## src/rtl/vector_pkg.sv

```systemverilog
// Shared types for the vector line plotter: FSM state encoding and the
// width of the signed Bresenham error term derived from the channel width.
package vector_pkg;

   typedef enum logic [1:0] {
      IDLE   = 2'd0,
      SETUP  = 2'd1,
      DRAW   = 2'd2,
      FINISH = 2'd3
   } state_t;

   // Two extra bits: one for the sign, one so that 2*err cannot overflow.
   function automatic int errWidth(input int chWidth);
      return chWidth + 2;
   endfunction

endpackage

```

## src/rtl/step_tick.sv

```systemverilog
// Point-rate divider: counts 0..STEP_DIV-1 and flags the last count as a
// tick. Held at zero while clear is high so each segment starts aligned.
module step_tick #(
   parameter int STEP_DIV = 100
) (
   input  logic clk,
   input  logic rst,
   input  logic clear,
   output logic tick
);

   localparam logic [15:0] LAST = 16'(STEP_DIV - 1);

   logic [15:0] countQ;
   logic [15:0] countD;

   assign tick = !clear && (countQ == LAST);

   // Next count: restart on clear or after the last count, else increment.
   always_comb begin
      countD = countQ;
      if (clear || (countQ == LAST)) begin
         countD = '0;
      end else begin
         countD = countQ + 16'd1;
      end
   end

   // Counter register, cleared asynchronously by the active-low reset.
   always_ff @(posedge clk or negedge rst) begin
      if (!rst) begin
         countQ <= '0;
      end else begin
         countQ <= countD;
      end
   end

endmodule

```

## src/rtl/vector_line_draw.sv

```systemverilog
// Vector line plotter: accepts one segment, walks the beam along it with
// Bresenham steps, holding each point for STEP_DIV clocks, then pulses done.
// Optional macro VECTOR_LINE_BLANK_EN adds a registered beam-blank output.
module vector_line_draw
   import vector_pkg::*;
#(
   parameter int CH_WIDTH = 8,
   parameter int STEP_DIV = 100
) (
   input  logic                clk,
   input  logic                rst,
   input  logic                in_valid,
   output logic                in_ready,
   input  logic [CH_WIDTH-1:0] x0,
   input  logic [CH_WIDTH-1:0] y0,
   input  logic [CH_WIDTH-1:0] x1,
   input  logic [CH_WIDTH-1:0] y1,
   output logic [CH_WIDTH-1:0] x_ch,
   output logic [CH_WIDTH-1:0] y_ch,
   output logic                busy,
   output logic                done
`ifdef VECTOR_LINE_BLANK_EN
   ,
   output logic                blank
`endif
);

   localparam int ERR_W = errWidth(CH_WIDTH);
   localparam logic [CH_WIDTH-1:0] ONE = 1;

   state_t stateQ, stateD;
   logic [CH_WIDTH-1:0] xChQ, xChD, yChQ, yChD;
   logic [CH_WIDTH-1:0] x0Q, x0D, y0Q, y0D, x1Q, x1D, y1Q, y1D;
   logic signed [ERR_W-1:0] dxQ, dxD, dyQ, dyD, errQ, errD;
   logic signed [ERR_W-1:0] e2;
   logic sxNegQ, sxNegD, syNegQ, syNegD;
   logic [CH_WIDTH-1:0] absX, absY;
   logic tick;
   logic clearCnt;

   assign in_ready = (stateQ == IDLE);
   assign busy     = (stateQ != IDLE);
   assign done     = (stateQ == FINISH);
   assign x_ch     = xChQ;
   assign y_ch     = yChQ;

   assign absX     = (x1Q >= x0Q) ? (x1Q - x0Q) : (x0Q - x1Q);
   assign absY     = (y1Q >= y0Q) ? (y1Q - y0Q) : (y0Q - y1Q);
   assign e2       = errQ <<< 1;
   assign clearCnt = (stateQ != DRAW);

   step_tick #(
      .STEP_DIV(STEP_DIV)
   ) uStepTick (
      .clk  (clk),
      .rst  (rst),
      .clear(clearCnt),
      .tick (tick)
   );

   // Next-state and datapath: latch on accept, derive deltas, then step on ticks.
   always_comb begin
      stateD = stateQ;
      xChD   = xChQ;
      yChD   = yChQ;
      x0D    = x0Q;
      y0D    = y0Q;
      x1D    = x1Q;
      y1D    = y1Q;
      dxD    = dxQ;
      dyD    = dyQ;
      errD   = errQ;
      sxNegD = sxNegQ;
      syNegD = syNegQ;
      case (stateQ)
         IDLE: begin
            if (in_valid) begin
               x0D    = x0;
               y0D    = y0;
               x1D    = x1;
               y1D    = y1;
               xChD   = x0;
               yChD   = y0;
               stateD = SETUP;
            end
         end
         SETUP: begin
            dxD    = $signed({2'b00, absX});
            dyD    = -$signed({2'b00, absY});
            errD   = $signed({2'b00, absX}) - $signed({2'b00, absY});
            sxNegD = (x1Q < x0Q);
            syNegD = (y1Q < y0Q);
            stateD = DRAW;
         end
         DRAW: begin
            if (tick) begin
               if ((xChQ == x1Q) && (yChQ == y1Q)) begin
                  stateD = FINISH;
               end else begin
                  if (e2 >= dyQ) begin
                     errD = errD + dyQ;
                     xChD = sxNegQ ? (xChQ - ONE) : (xChQ + ONE);
                  end
                  if (e2 <= dxQ) begin
                     errD = errD + dxQ;
                     yChD = syNegQ ? (yChQ - ONE) : (yChQ + ONE);
                  end
               end
            end
         end
         FINISH: begin
            stateD = IDLE;
         end
         default: begin
            stateD = IDLE;
         end
      endcase
   end

   // State and datapath registers; reset aborts any segment in flight.
   always_ff @(posedge clk or negedge rst) begin
      if (!rst) begin
         stateQ <= IDLE;
         xChQ   <= '0;
         yChQ   <= '0;
         x0Q    <= '0;
         y0Q    <= '0;
         x1Q    <= '0;
         y1Q    <= '0;
         dxQ    <= '0;
         dyQ    <= '0;
         errQ   <= '0;
         sxNegQ <= 1'b0;
         syNegQ <= 1'b0;
      end else begin
         stateQ <= stateD;
         xChQ   <= xChD;
         yChQ   <= yChD;
         x0Q    <= x0D;
         y0Q    <= y0D;
         x1Q    <= x1D;
         y1Q    <= y1D;
         dxQ    <= dxD;
         dyQ    <= dyD;
         errQ   <= errD;
         sxNegQ <= sxNegD;
         syNegQ <= syNegD;
      end
   end

`ifdef VECTOR_LINE_BLANK_EN
   logic blankQ;
   logic blankD;

   assign blank = blankQ;

   // Beam is dark whenever the FSM is not presenting points.
   always_comb begin
      blankD = (stateD == IDLE) || (stateD == SETUP);
   end

   // Blank register tracks the state register, dark during reset.
   always_ff @(posedge clk or negedge rst) begin
      if (!rst) begin
         blankQ <= 1'b1;
      end else begin
         blankQ <= blankD;
      end
   end
`endif

endmodule

```

## config.mk

```make
export PLATFORM = asap7
export DESIGN_NAME = vector_line_draw
export DESIGN_NICKNAME = d
export VERILOG_FILES = /design/src/rtl/vector_pkg.sv /design/src/rtl/step_tick.sv /design/src/rtl/vector_line_draw.sv
export SDC_FILE = /design/constraint.sdc
export NUM_CORES = 1
export LEC_CHECK = 0
export BUFFER_PORTS_ARGS = -buffer_cell BUFx4_ASAP7_75t_R
export CAP_MARGIN = 5
export CORE_ASPECT_RATIO = 0.9
export CORE_MARGIN = 1.5
export CORE_UTILIZATION = 60
export CORNER = WC
export CTS_CLUSTER_DIAMETER = 5
export DETAILED_ROUTE_END_ITERATION = 16
export PLACE_DENSITY = 0.81
export SETUP_SLACK_MARGIN = 10.0
export SLEW_MARGIN = 10
export SYNTH_ARGS = -nofsm -noshare
export SYNTH_HDL_FRONTEND = slang
export SYNTH_SLANG_ARGS = --single-unit
```

## constraint.sdc

```tcl
# times in ps, capacitances in fF
create_clock -name clk -period 950 [get_ports clk]
set_input_delay 285 -clock clk [delete_from_list [all_inputs] [get_ports clk]]
set_output_delay 285 -clock clk [all_outputs]
set_load 2 [all_outputs]
```

==> impl_metrics.py, run 1 <==
metrics = {
    "sta": {
        "period_needed_ps": 896,
        "worst_slew_pin_slew_ps": 251,
        "setup_viol": 0,
        "min_period_over_period_pct": 94.3,
        "tns_ps": 0,
        "max_freq_mhz": 1120,
        "finalMaxSlewViolations": 0,
        "worst_clock_skew_ps": 10.0,
        "maxSlewHeadroom_pct": 21.5,
        "grt_setup_unrepaired": "false",
        "hold_ws_ps": 95.3,
        "hold_viol": 0,
    },
    "global_routing": {
        "grt_use_m2_pct": 24.1,
        "grt_use_m3_pct": 21.0,
        "grt.busiest_layer": "M2",
        "grt_pass1_vias": 7996,
        "grt_pass1_wl_mm": 3.98,
        "grt_max_degree": 63,
        "grt.total_usage_pct": 10.2,
        "grt_use_m4_pct": 2.75,
        "grt-ovfl-total": 0,
    },
    "synth": {
        "synth-seq-area-share_pct": 29.5,
        "synthXorXnorAreaFrac_pct": 11.9,
        "synth_warnings": 1,
        "yosys.area_share.simple_pct": 20.1,
        "ys_types": 42,
        "syn_area_um2": 121,
        "ys.flop_type": "DFFASRHQNx1",
        "synth_cells": 920,
        "synth_fa_ha_area_share_pct": 5.14,
        "synth_comb_area_leader": "compound AO/OA/AOI/OAI gates",
        "synth_seq_cells": 94,
        "async_flop_share_pct": 100,
        "avgSynthCellArea_um2": 0.131,
        "synth_compound_area_share_pct": 26.0,
    },
    "worst_setup_path": {
        "path_max_fanout": 5,
        "cp-end-kind": "register",
        "slowest_stage": "DFFASRHQNx1",
        "cp.arrival_ps": 965,
        "path_class": "reg2reg",
        "worstSetupStartpointType": "register",
        "path_common_cell": "MAJx2",
        "critical-path-max-stage-delay_ps": 121,
        "cp_cell_sequence": "OR2x2, MAJx2, MAJx2, MAJx2, MAJx2, INVx1, FAx1, INVx1, FAx1, OA21x2, AO21x1, AND2x2, OR4x1, OA21x2, AND5x1, AOI21x1, XNOR2x2, AOI221x1",
        "required_ps": 1019,
    },
    "finish": {
        "layout-drive-gt1-share_pct": 32.6,
        "final_common_cell": "AO21x1",
        "synthToLayoutAreaGrowth_pct": 10.1,
        "nets": 1098,
        "stdcell_count": 1151,
        "antenna_cells": 0,
        "final_cell_mix": "AO21x1 (103), INVx1 (100), DFFASRHQNx1 (94), TIEHIx1 (94), BUFx4 (62)",
    },
    "floorplan": {
        "die_h_um": 16.5,
        "core_um2": 197,
        "start_util_pct": 61.3,
        "ios": 54,
        "rows": 49,
        "die_w_um": 18.0,
        "dieArea_um2": 296,
    },
    "clock_network": {
        "cts.reportedPaths.clkPinSlew_ps": 51,
        "cts_buffers": 9,
        "cts_resized": 0,
        "tritoncts": "built",
        "cts.sinks": 94,
        "cts.htree.levels": 3,
        "insertion_delay_ps": 102,
        "cts_setup_buffers": 0,
        "cts_hold_buffers": 0,
        "ctsLongestPathBuffers": 2,
        "cts_root_buffer": "BUFx4",
    },
    "route": {
        "vias": 8879,
        "first_pass_iters": 4,
        "vias_per_cell": 7.71,
        "first_iter_violations": 203,
        "ant_nets": 0,
        "post_drt_wl_per_cell_um": 2.16,
        "wl_mm": 2.49,
        "drc_errors": 0,
    },
    "place": {
        "gp_congestion": 0.572,
        "post-dp-hpwl_mm": 1.92,
        "portBuffers": 53,
        "dpl.cell_count": 1135,
    },
    "hold_path": {
        "worst_hold_path_type": "reg2reg",
    },
    "run": {
        "maxCapViolations": 0,
    },
    "outcome": {
        "outcome": "finished clean",
    },
}
-- routing by layer --
metal  routed length [µm]  vias up
M7                      0        -
M5                     52        2
M1                      -     3309
M6                      0        0
M3                   1250      600
M2                    884     4916
M4                    300       52
-- synthesized netlist by cell type (15+ instances only) --
cell type	instances	area [µm²]
AO21x1	103	9.01
INVx1	100	4.37
DFFASRHQNx1	94	35.6
AND3x1	56	4.90
NOR2x1	53	4.64
XNOR2x2	48	7.70
NAND2x1	45	3.94
AND2x2	42	3.67
BUFx2	41	2.99
OA21x2	35	3.57
XOR2x2	35	5.61
OA211x2	32	3.73
MAJx2	24	3.15
OR3x1	24	2.10
AOI21x1	23	2.68
OAI21x1	19	2.22
OR4x1	16	1.63
FAx1	15	3.06
-- flip-flops by register name, indices dropped and copies added (netlist names) --
| name | cells |
|---|---|
| uStepTick.countQ | 16 |
| dyQ | 9 |
| errQ | 9 |
| dxQ | 8 |
| x0Q | 8 |
| x1Q | 8 |
| x_ch | 8 |
| y0Q | 8 |
| y1Q | 8 |
| y_ch | 8 |
| stateQ | 2 |
| sxNegQ | 1 |
| syNegQ | 1 |
-- final timing paths --
path / start / endpoint / slack (ps) / cells after the start
max in group asynchronous: rst / y_ch[0] / 560 / 2
min: y_ch[2] / y_ch[2] / 95 / 1
min reg2reg: y_ch[2] / y_ch[2] / 95 / 1
max reg2reg: errQ[0] / errQ[7] / 54 / 18
min in group asynchronous: rst / uStepTick.countQ[14] / 216 / 1
max: errQ[0] / errQ[7] / 54 / 18
-- area by class of cell --
cell class / instances / area, µm²
sequential: 94 / 35.6
multi-input combinational: 670 / 76.4
fill: 1044 / 64.0
clock buffer: 9 / 0.919
tie: 94 / 4.11
timing repair buffer: 79 / 7.35
inverter: 100 / 4.37
clock inverter: 7 / 1.50
tap: 98 / 2.86
-- critical path, delay by kind of cell, from the launching register on --
family | cells | cell delay [ps]
adder cells (fa/ha/maj) | 6 | 274
AND/OR/NAND/NOR | 4 | 196
AO/OA/AOI/OAI | 5 | 167
flip-flops | 1 | 121
XOR/XNOR | 1 | 55
buffers and inverters | 2 | 48
-- cells by family (layout without fill, tap and decap cells) --
kind of cell / Yosys count / in the layout
xor+xnor: 89 / 89
compound gates: 274 / 274
buf+inv: 155 / 195
simple gates: 268 / 268
other cells: 1 / 94
fa+ha+maj: 39 / 39
flops: 94 / 94
-- metrics by stage --
step	utilization (%)	instance area, µm²	setup WS (ps)
2_1_floorplan	-	125	57.0
3_3_place_gp	66.3	131	55.2
3_5_place_dp	66.3	131	44.5
4_1_cts	67.5	133	32.6
5_1_grt	67.5	133	16.2
6_report	67.5	133	53.7
Power of run 1 is not shown: default switching activity piles up to over one toggle a cycle in this logic, so the estimate is an artifact.
==> run 2: changes to the inputs <==
--- a/config.mk
+++ b/config.mk
@@ -7,7 +7,7 @@
 export LEC_CHECK = 0
 export BUFFER_PORTS_ARGS = -buffer_cell BUFx4_ASAP7_75t_R
 export CAP_MARGIN = 5
-export CORE_ASPECT_RATIO = 0.9
+export CORE_ASPECT_RATIO = 1.75
 export CORE_MARGIN = 1.5
 export CORE_UTILIZATION = 60
 export CORNER = WC
==> impl_metrics.py, run 2 (same netlist as run 1, synthesis figures left out) <==
metrics = {
    "clock_network": {
        "cts_root_buffer": "BUFx4",
        "cts_hold_buffers": 0,
        "cts_setup_buffers": 0,
        "cts.sinks": 94,
        "cts_buffers": 9,
        "cts_resized": 0,
        "ctsLongestPathBuffers": 2,
        "cts.reportedPaths.clkPinSlew_ps": 44,
        "insertion_delay_ps": 103,
        "cts.htree.levels": 3,
        "tritoncts": "built",
    },
    "sta": {
        "worst_slew_pin_slew_ps": 253,
        "grt_setup_unrepaired": "false",
        "max_freq_mhz": 1130,
        "period_needed_ps": 888,
        "finalMaxSlewViolations": 0,
        "min_period_over_period_pct": 93.5,
        "worst_clock_skew_ps": 10.3,
        "maxSlewHeadroom_pct": 21.1,
        "tns_ps": 0,
        "setup_viol": 0,
        "hold_viol": 0,
    },
    "worst_setup_path": {
        "required_ps": 1018,
        "worstSetupStartpointType": "register",
        "path_common_cell": "MAJx2",
        "cp-end-kind": "register",
        "path_max_fanout": 5,
        "slowest_stage": "DFFASRHQNx1",
        "r2r_start": "errQ[0]",
        "rrSetupSlack_ps": 62,
        "cp.arrival_ps": 957,
        "critical-path-max-stage-delay_ps": 120,
        "rr_endpoint": "errQ[7]",
        "ff2ff_path_depth": 18,
        "cp_cell_sequence": "OR2x2, MAJx2, MAJx2, MAJx2, MAJx2, INVx1, FAx1, INVx1, FAx1, OA21x2, AO21x1, AND2x2, OR4x1, OA21x2, AND5x1, AOI21x1, XNOR2x2, AOI221x1",
        "path_class": "reg2reg",
    },
    "global_routing": {
        "grt_max_degree": 57,
        "grt.total_usage_pct": 10.2,
        "grt_pass1_wl_mm": 4.02,
        "grt_pass1_vias": 8209,
        "grt-ovfl-total": 0,
    },
    "finish": {
        "nets": 1092,
        "reg_top3": "uStepTick.countQ (16), dyQ (9), errQ (9)",
        "final_common_cell": "AO21x1",
        "largest_reg_flops": 16,
        "nFillCells": 1109,
        "final_cell_mix": "AO21x1 (103), INVx1 (100), DFFASRHQNx1 (94), TIEHIx1 (94), BUFx4 (62)",
        "regMostFlops": "uStepTick.countQ",
        "synthToLayoutAreaGrowth_pct": 10.6,
        "antenna_cells": 0,
        "layout-drive-gt1-share_pct": 32.0,
    },
    "floorplan": {
        "die_w_um": 13.7,
        "ios": 54,
        "die_h_um": 21.8,
        "core_um2": 199,
        "dieArea_um2": 299,
        "start_util_pct": 60.7,
        "rows": 69,
    },
    "route": {
        "vias_per_cell": 7.34,
        "post_drt_wl_per_cell_um": 2.18,
        "vias": 8703,
        "drc_errors": 0,
        "ant_nets": 0,
        "first_pass_iters": 4,
        "wl_mm": 2.58,
        "first_iter_violations": 198,
    },
    "place": {
        "portBuffers": 53,
        "post-dp-hpwl_mm": 2.09,
        "gp_congestion": 0.576,
    },
    "hold_path": {
        "min_path_cells": 1,
        "worst_hold_path_type": "reg2reg",
        "min_to": "y_ch[2]",
        "min_from": "y_ch[2]",
    },
    "outcome": {
        "outcome": "finished clean",
    },
    "run": {
        "maxCapViolations": 0,
    },
}
==> run 2: cell types whose count changed in the layout (fill, tap and decap cells not counted), sizes merged <==
cell,previous run,this run
BUF,88,82
==> run 2: how the worst max path moves through the flow <==
| stage | from | end | slack (ps) | cells past startpoint |
|---|---|---|---|---|
| after floorplan | x0Q[0] | errQ[6] | 57 | 21 |
| after global placement | errQ[0] | errQ[7] | 79 | 18 |
| after detailed placement | errQ[0] | errQ[7] | 71 | 18 |
| after CTS | errQ[0] | errQ[7] | 66 | 18 |
| after global routing | x0Q[0] | errQ[6] | 35 | 19 |
| final | errQ[0] | errQ[7] | 62 | 18 |
==> run 2: per-layer routing <==
layer / vias to the layer above / routed length [µm] / share of wire [%] / track usage, %
M1: 3294 / - / - / -
M2: 4856 / 741 / 29 / 17.5
M3: 482 / 1570 / 61 / 26.1
M4: 71 / 193 / 7.5 / 2.11
M5: 0 / 83 / 3.2 / 2.89
M6: 0 / 0 / 0 / 0
M7: - / 0 / 0 / 0
==> run 2: final cells by class <==
cell class                 count  area (µm²)  area share, %
inverter                     100        4.37           3.27
tap                          138        4.02           3.01
sequential                    94        35.6           26.6
multi-input combinational    670        76.4           57.1
clock buffer                   9       0.919          0.687
timing repair buffer          73        6.97           5.21
tie                           94        4.11           3.07
clock inverter                 7        1.39           1.04
==> run 2: through the flow <==
step | worst slack (ps) | cell area [µm²] | hold slack (ps) | cells | util, %
after floorplan | 57.0 | 125 | 90.8 | 1013 | -
after CTS | 66.2 | 134 | 98.7 | 1185 | 67.2
after detailed placement | 71.4 | 131 | 99.6 | 1169 | 66.0
final | 61.7 | 134 | 97.3 | 1185 | 67.2
after global routing | 34.8 | 134 | 98.1 | 1185 | 67.2
after global placement | 78.6 | 131 | 95.2 | 1169 | 66.0
==> run 2: worst max-delay path, delay by kind of cell (launching register included) <==
kind,cells,cell delay [ps]
buffers and inverters,2,48
DFF,1,120
AOI/OAI and AO/OA,5,166
xor gates and xnor gates,1,55
adders and majority gates,6,271
and+or+nand+nor,4,195
Power of run 2 is left out for the same reason.
==> run 3: changes to the inputs <==
--- a/config.mk
+++ b/config.mk
@@ -13,7 +13,7 @@
 export CORNER = WC
 export CTS_CLUSTER_DIAMETER = 5
 export DETAILED_ROUTE_END_ITERATION = 16
-export PLACE_DENSITY = 0.81
+export PLACE_DENSITY = 0.9
 export SETUP_SLACK_MARGIN = 10.0
 export SLEW_MARGIN = 10
 export SYNTH_ARGS = -nofsm -noshare
==> impl_metrics.py, run 3 (same netlist as run 1, synthesis figures left out) <==
metrics = {
    "outcome": {
        "outcome": "finished clean",
    },
    "clock_network": {
        "cts_root_buffer": "BUFx4",
        "cts_resized": 0,
        "cts_setup_buffers": 0,
        "cts_buffers": 9,
        "cts.htree.levels": 3,
        "tritoncts": "built",
        "cts.sinks": 94,
        "cts_hold_buffers": 0,
        "cts.reportedPaths.clkPinSlew_ps": 47,
        "insertion_delay_ps": 101,
        "ctsLongestPathBuffers": 2,
    },
    "sta": {
        "grt_setup_unrepaired": "false",
        "worst_clock_skew_ps": 10.0,
        "tns_ps": 0,
        "setup_viol": 0,
        "hold_viol": 0,
        "max_freq_mhz": 1130,
        "maxSlewHeadroom_pct": 21.3,
        "finalMaxSlewViolations": 0,
        "hold_ws_ps": 97.9,
        "min_period_over_period_pct": 93.4,
        "worst_slew_pin_slew_ps": 252,
        "period_needed_ps": 888,
    },
    "finish": {
        "stdcell_count": 1188,
        "final_cell_mix": "AO21x1 (103), INVx1 (100), DFFASRHQNx1 (94), TIEHIx1 (94), BUFx4 (62)",
        "layout-drive-gt1-share_pct": 32.2,
        "regMostFlops": "uStepTick.countQ",
        "synthToLayoutAreaGrowth_pct": 10.7,
        "antenna_cells": 0,
        "reg_top3": "uStepTick.countQ (16), dyQ (9), errQ (9)",
        "nets": 1095,
        "largest_reg_flops": 16,
        "final_common_cell": "AO21x1",
    },
    "route": {
        "route.m3.wl_mm": 1.59,
        "vias": 8898,
        "ant_nets": 0,
        "first_pass_iters": 4,
        "wl_mm": 2.67,
        "first_iter_violations": 184,
        "drc_errors": 0,
        "wl_m4_um": 217,
        "post_drt_wl_per_cell_um": 2.25,
        "drt-m2-wl_um": 715,
        "vias_per_cell": 7.49,
    },
    "floorplan": {
        "rows": 69,
        "dieArea_um2": 299,
        "die_h_um": 21.8,
        "start_util_pct": 60.7,
        "die_w_um": 13.7,
        "core_um2": 199,
        "ios": 54,
    },
    "worst_setup_path": {
        "path_class": "reg2reg",
        "cp.arrival_ps": 962,
        "r2r_start": "x0Q[0]",
        "cp-end-kind": "register",
        "path_max_fanout": 7,
        "required_ps": 1025,
        "worstSetupStartpointType": "register",
        "crit_start": "x0Q[0]",
    },
    "place": {
        "gp_congestion": 0.627,
        "dpl.cell_count": 1172,
        "post-dp-hpwl_mm": 2.15,
        "portBuffers": 53,
    },
    "global_routing": {
        "grt_pass1_vias": 8311,
        "grt_pass1_wl_mm": 4.15,
        "grt_max_degree": 65,
        "grt-ovfl-total": 0,
        "grt.total_usage_pct": 10.6,
    },
    "hold_path": {
        "min_from": "y_ch[2]",
        "worst_hold_path_type": "reg2reg",
    },
    "run": {
        "maxCapViolations": 0,
    },
}
## run 3: cell types whose count changed in the layout (fill, tap and decap cells not counted)
| cell | before | now |
|---|---|---|
| BUFx5 | 2 | 0 |
| BUFx3 | 1 | 2 |
| BUFx2 | 17 | 20 |
| BUFx6f | 0 | 1 |
| CKINVDCx10 | 1 | 0 |
| INVx4 | 0 | 1 |
| INVx3 | 2 | 1 |
| BUFx10 | 0 | 1 |
## run 3: layout make-up
type,instances,area (µm²)
fillers,980,65.3
multi-input cells,670,76.4
tie cells,94,4.11
clock inverters,6,1.05
flip-flops and latches,94,35.6
repair buffers,76,7.19
clock buffers,10,1.12
well taps,138,4.02
inverters,100,4.37
## run 3: through the flow
| step | setup slack (ps) | util, % | instance area [µm²] |
|---|---|---|---|
| floorplan | 57.0 | - | 125 |
| global placement | 80.9 | 66.1 | 132 |
| detailed placement | 67.3 | 66.1 | 132 |
| CTS | 65.3 | 67.2 | 134 |
| global route | 33.2 | 67.2 | 134 |
| finish | 62.4 | 67.2 | 134 |
## run 3: routing by layer
layer  vias to the layer above  share of wire, %  global-route usage, %
M7                           -                 0                      0
M6                           0                 0                      0
M5                           0               5.8                   4.70
M4                         100               8.1                   1.49
M3                         641                59                   26.1
M2                        4857                27                   18.3
M1                        3300                 -                      -
## run 3: path summary, 6_finish.rpt
| kind | end | slack, ps | cells after the start |
|---|---|---|---|
| max | errQ[6] | 62 | 19 |
| min | y_ch[2] | 98 | 1 |
| max reg2reg | errQ[6] | 62 | 19 |
| min reg2reg | y_ch[2] | 98 | 1 |
| max in group asynchronous | y0Q[2] | 533 | 2 |
| min in group asynchronous | x_ch[3] | 214 | 1 |
## run 3: worst max-delay path, stage by stage (launching register included)
cell	delay, ps
DFFASRHQNx1	96
INVx1	32
NAND2x1	45
FAx1	47
INVx1	38
AO221x1	47
AND4x1	57
NOR2x1	44
AND2x2	48
AO21x1	47
FAx1	50
MAJx2	57
FAx1	37
INVx1	21
AO21x1	31
MAJx2	42
XNOR2x1	35
AND3x1	38
AO21x1	25
OR3x1	24
Power of run 3 is left out for the same reason.
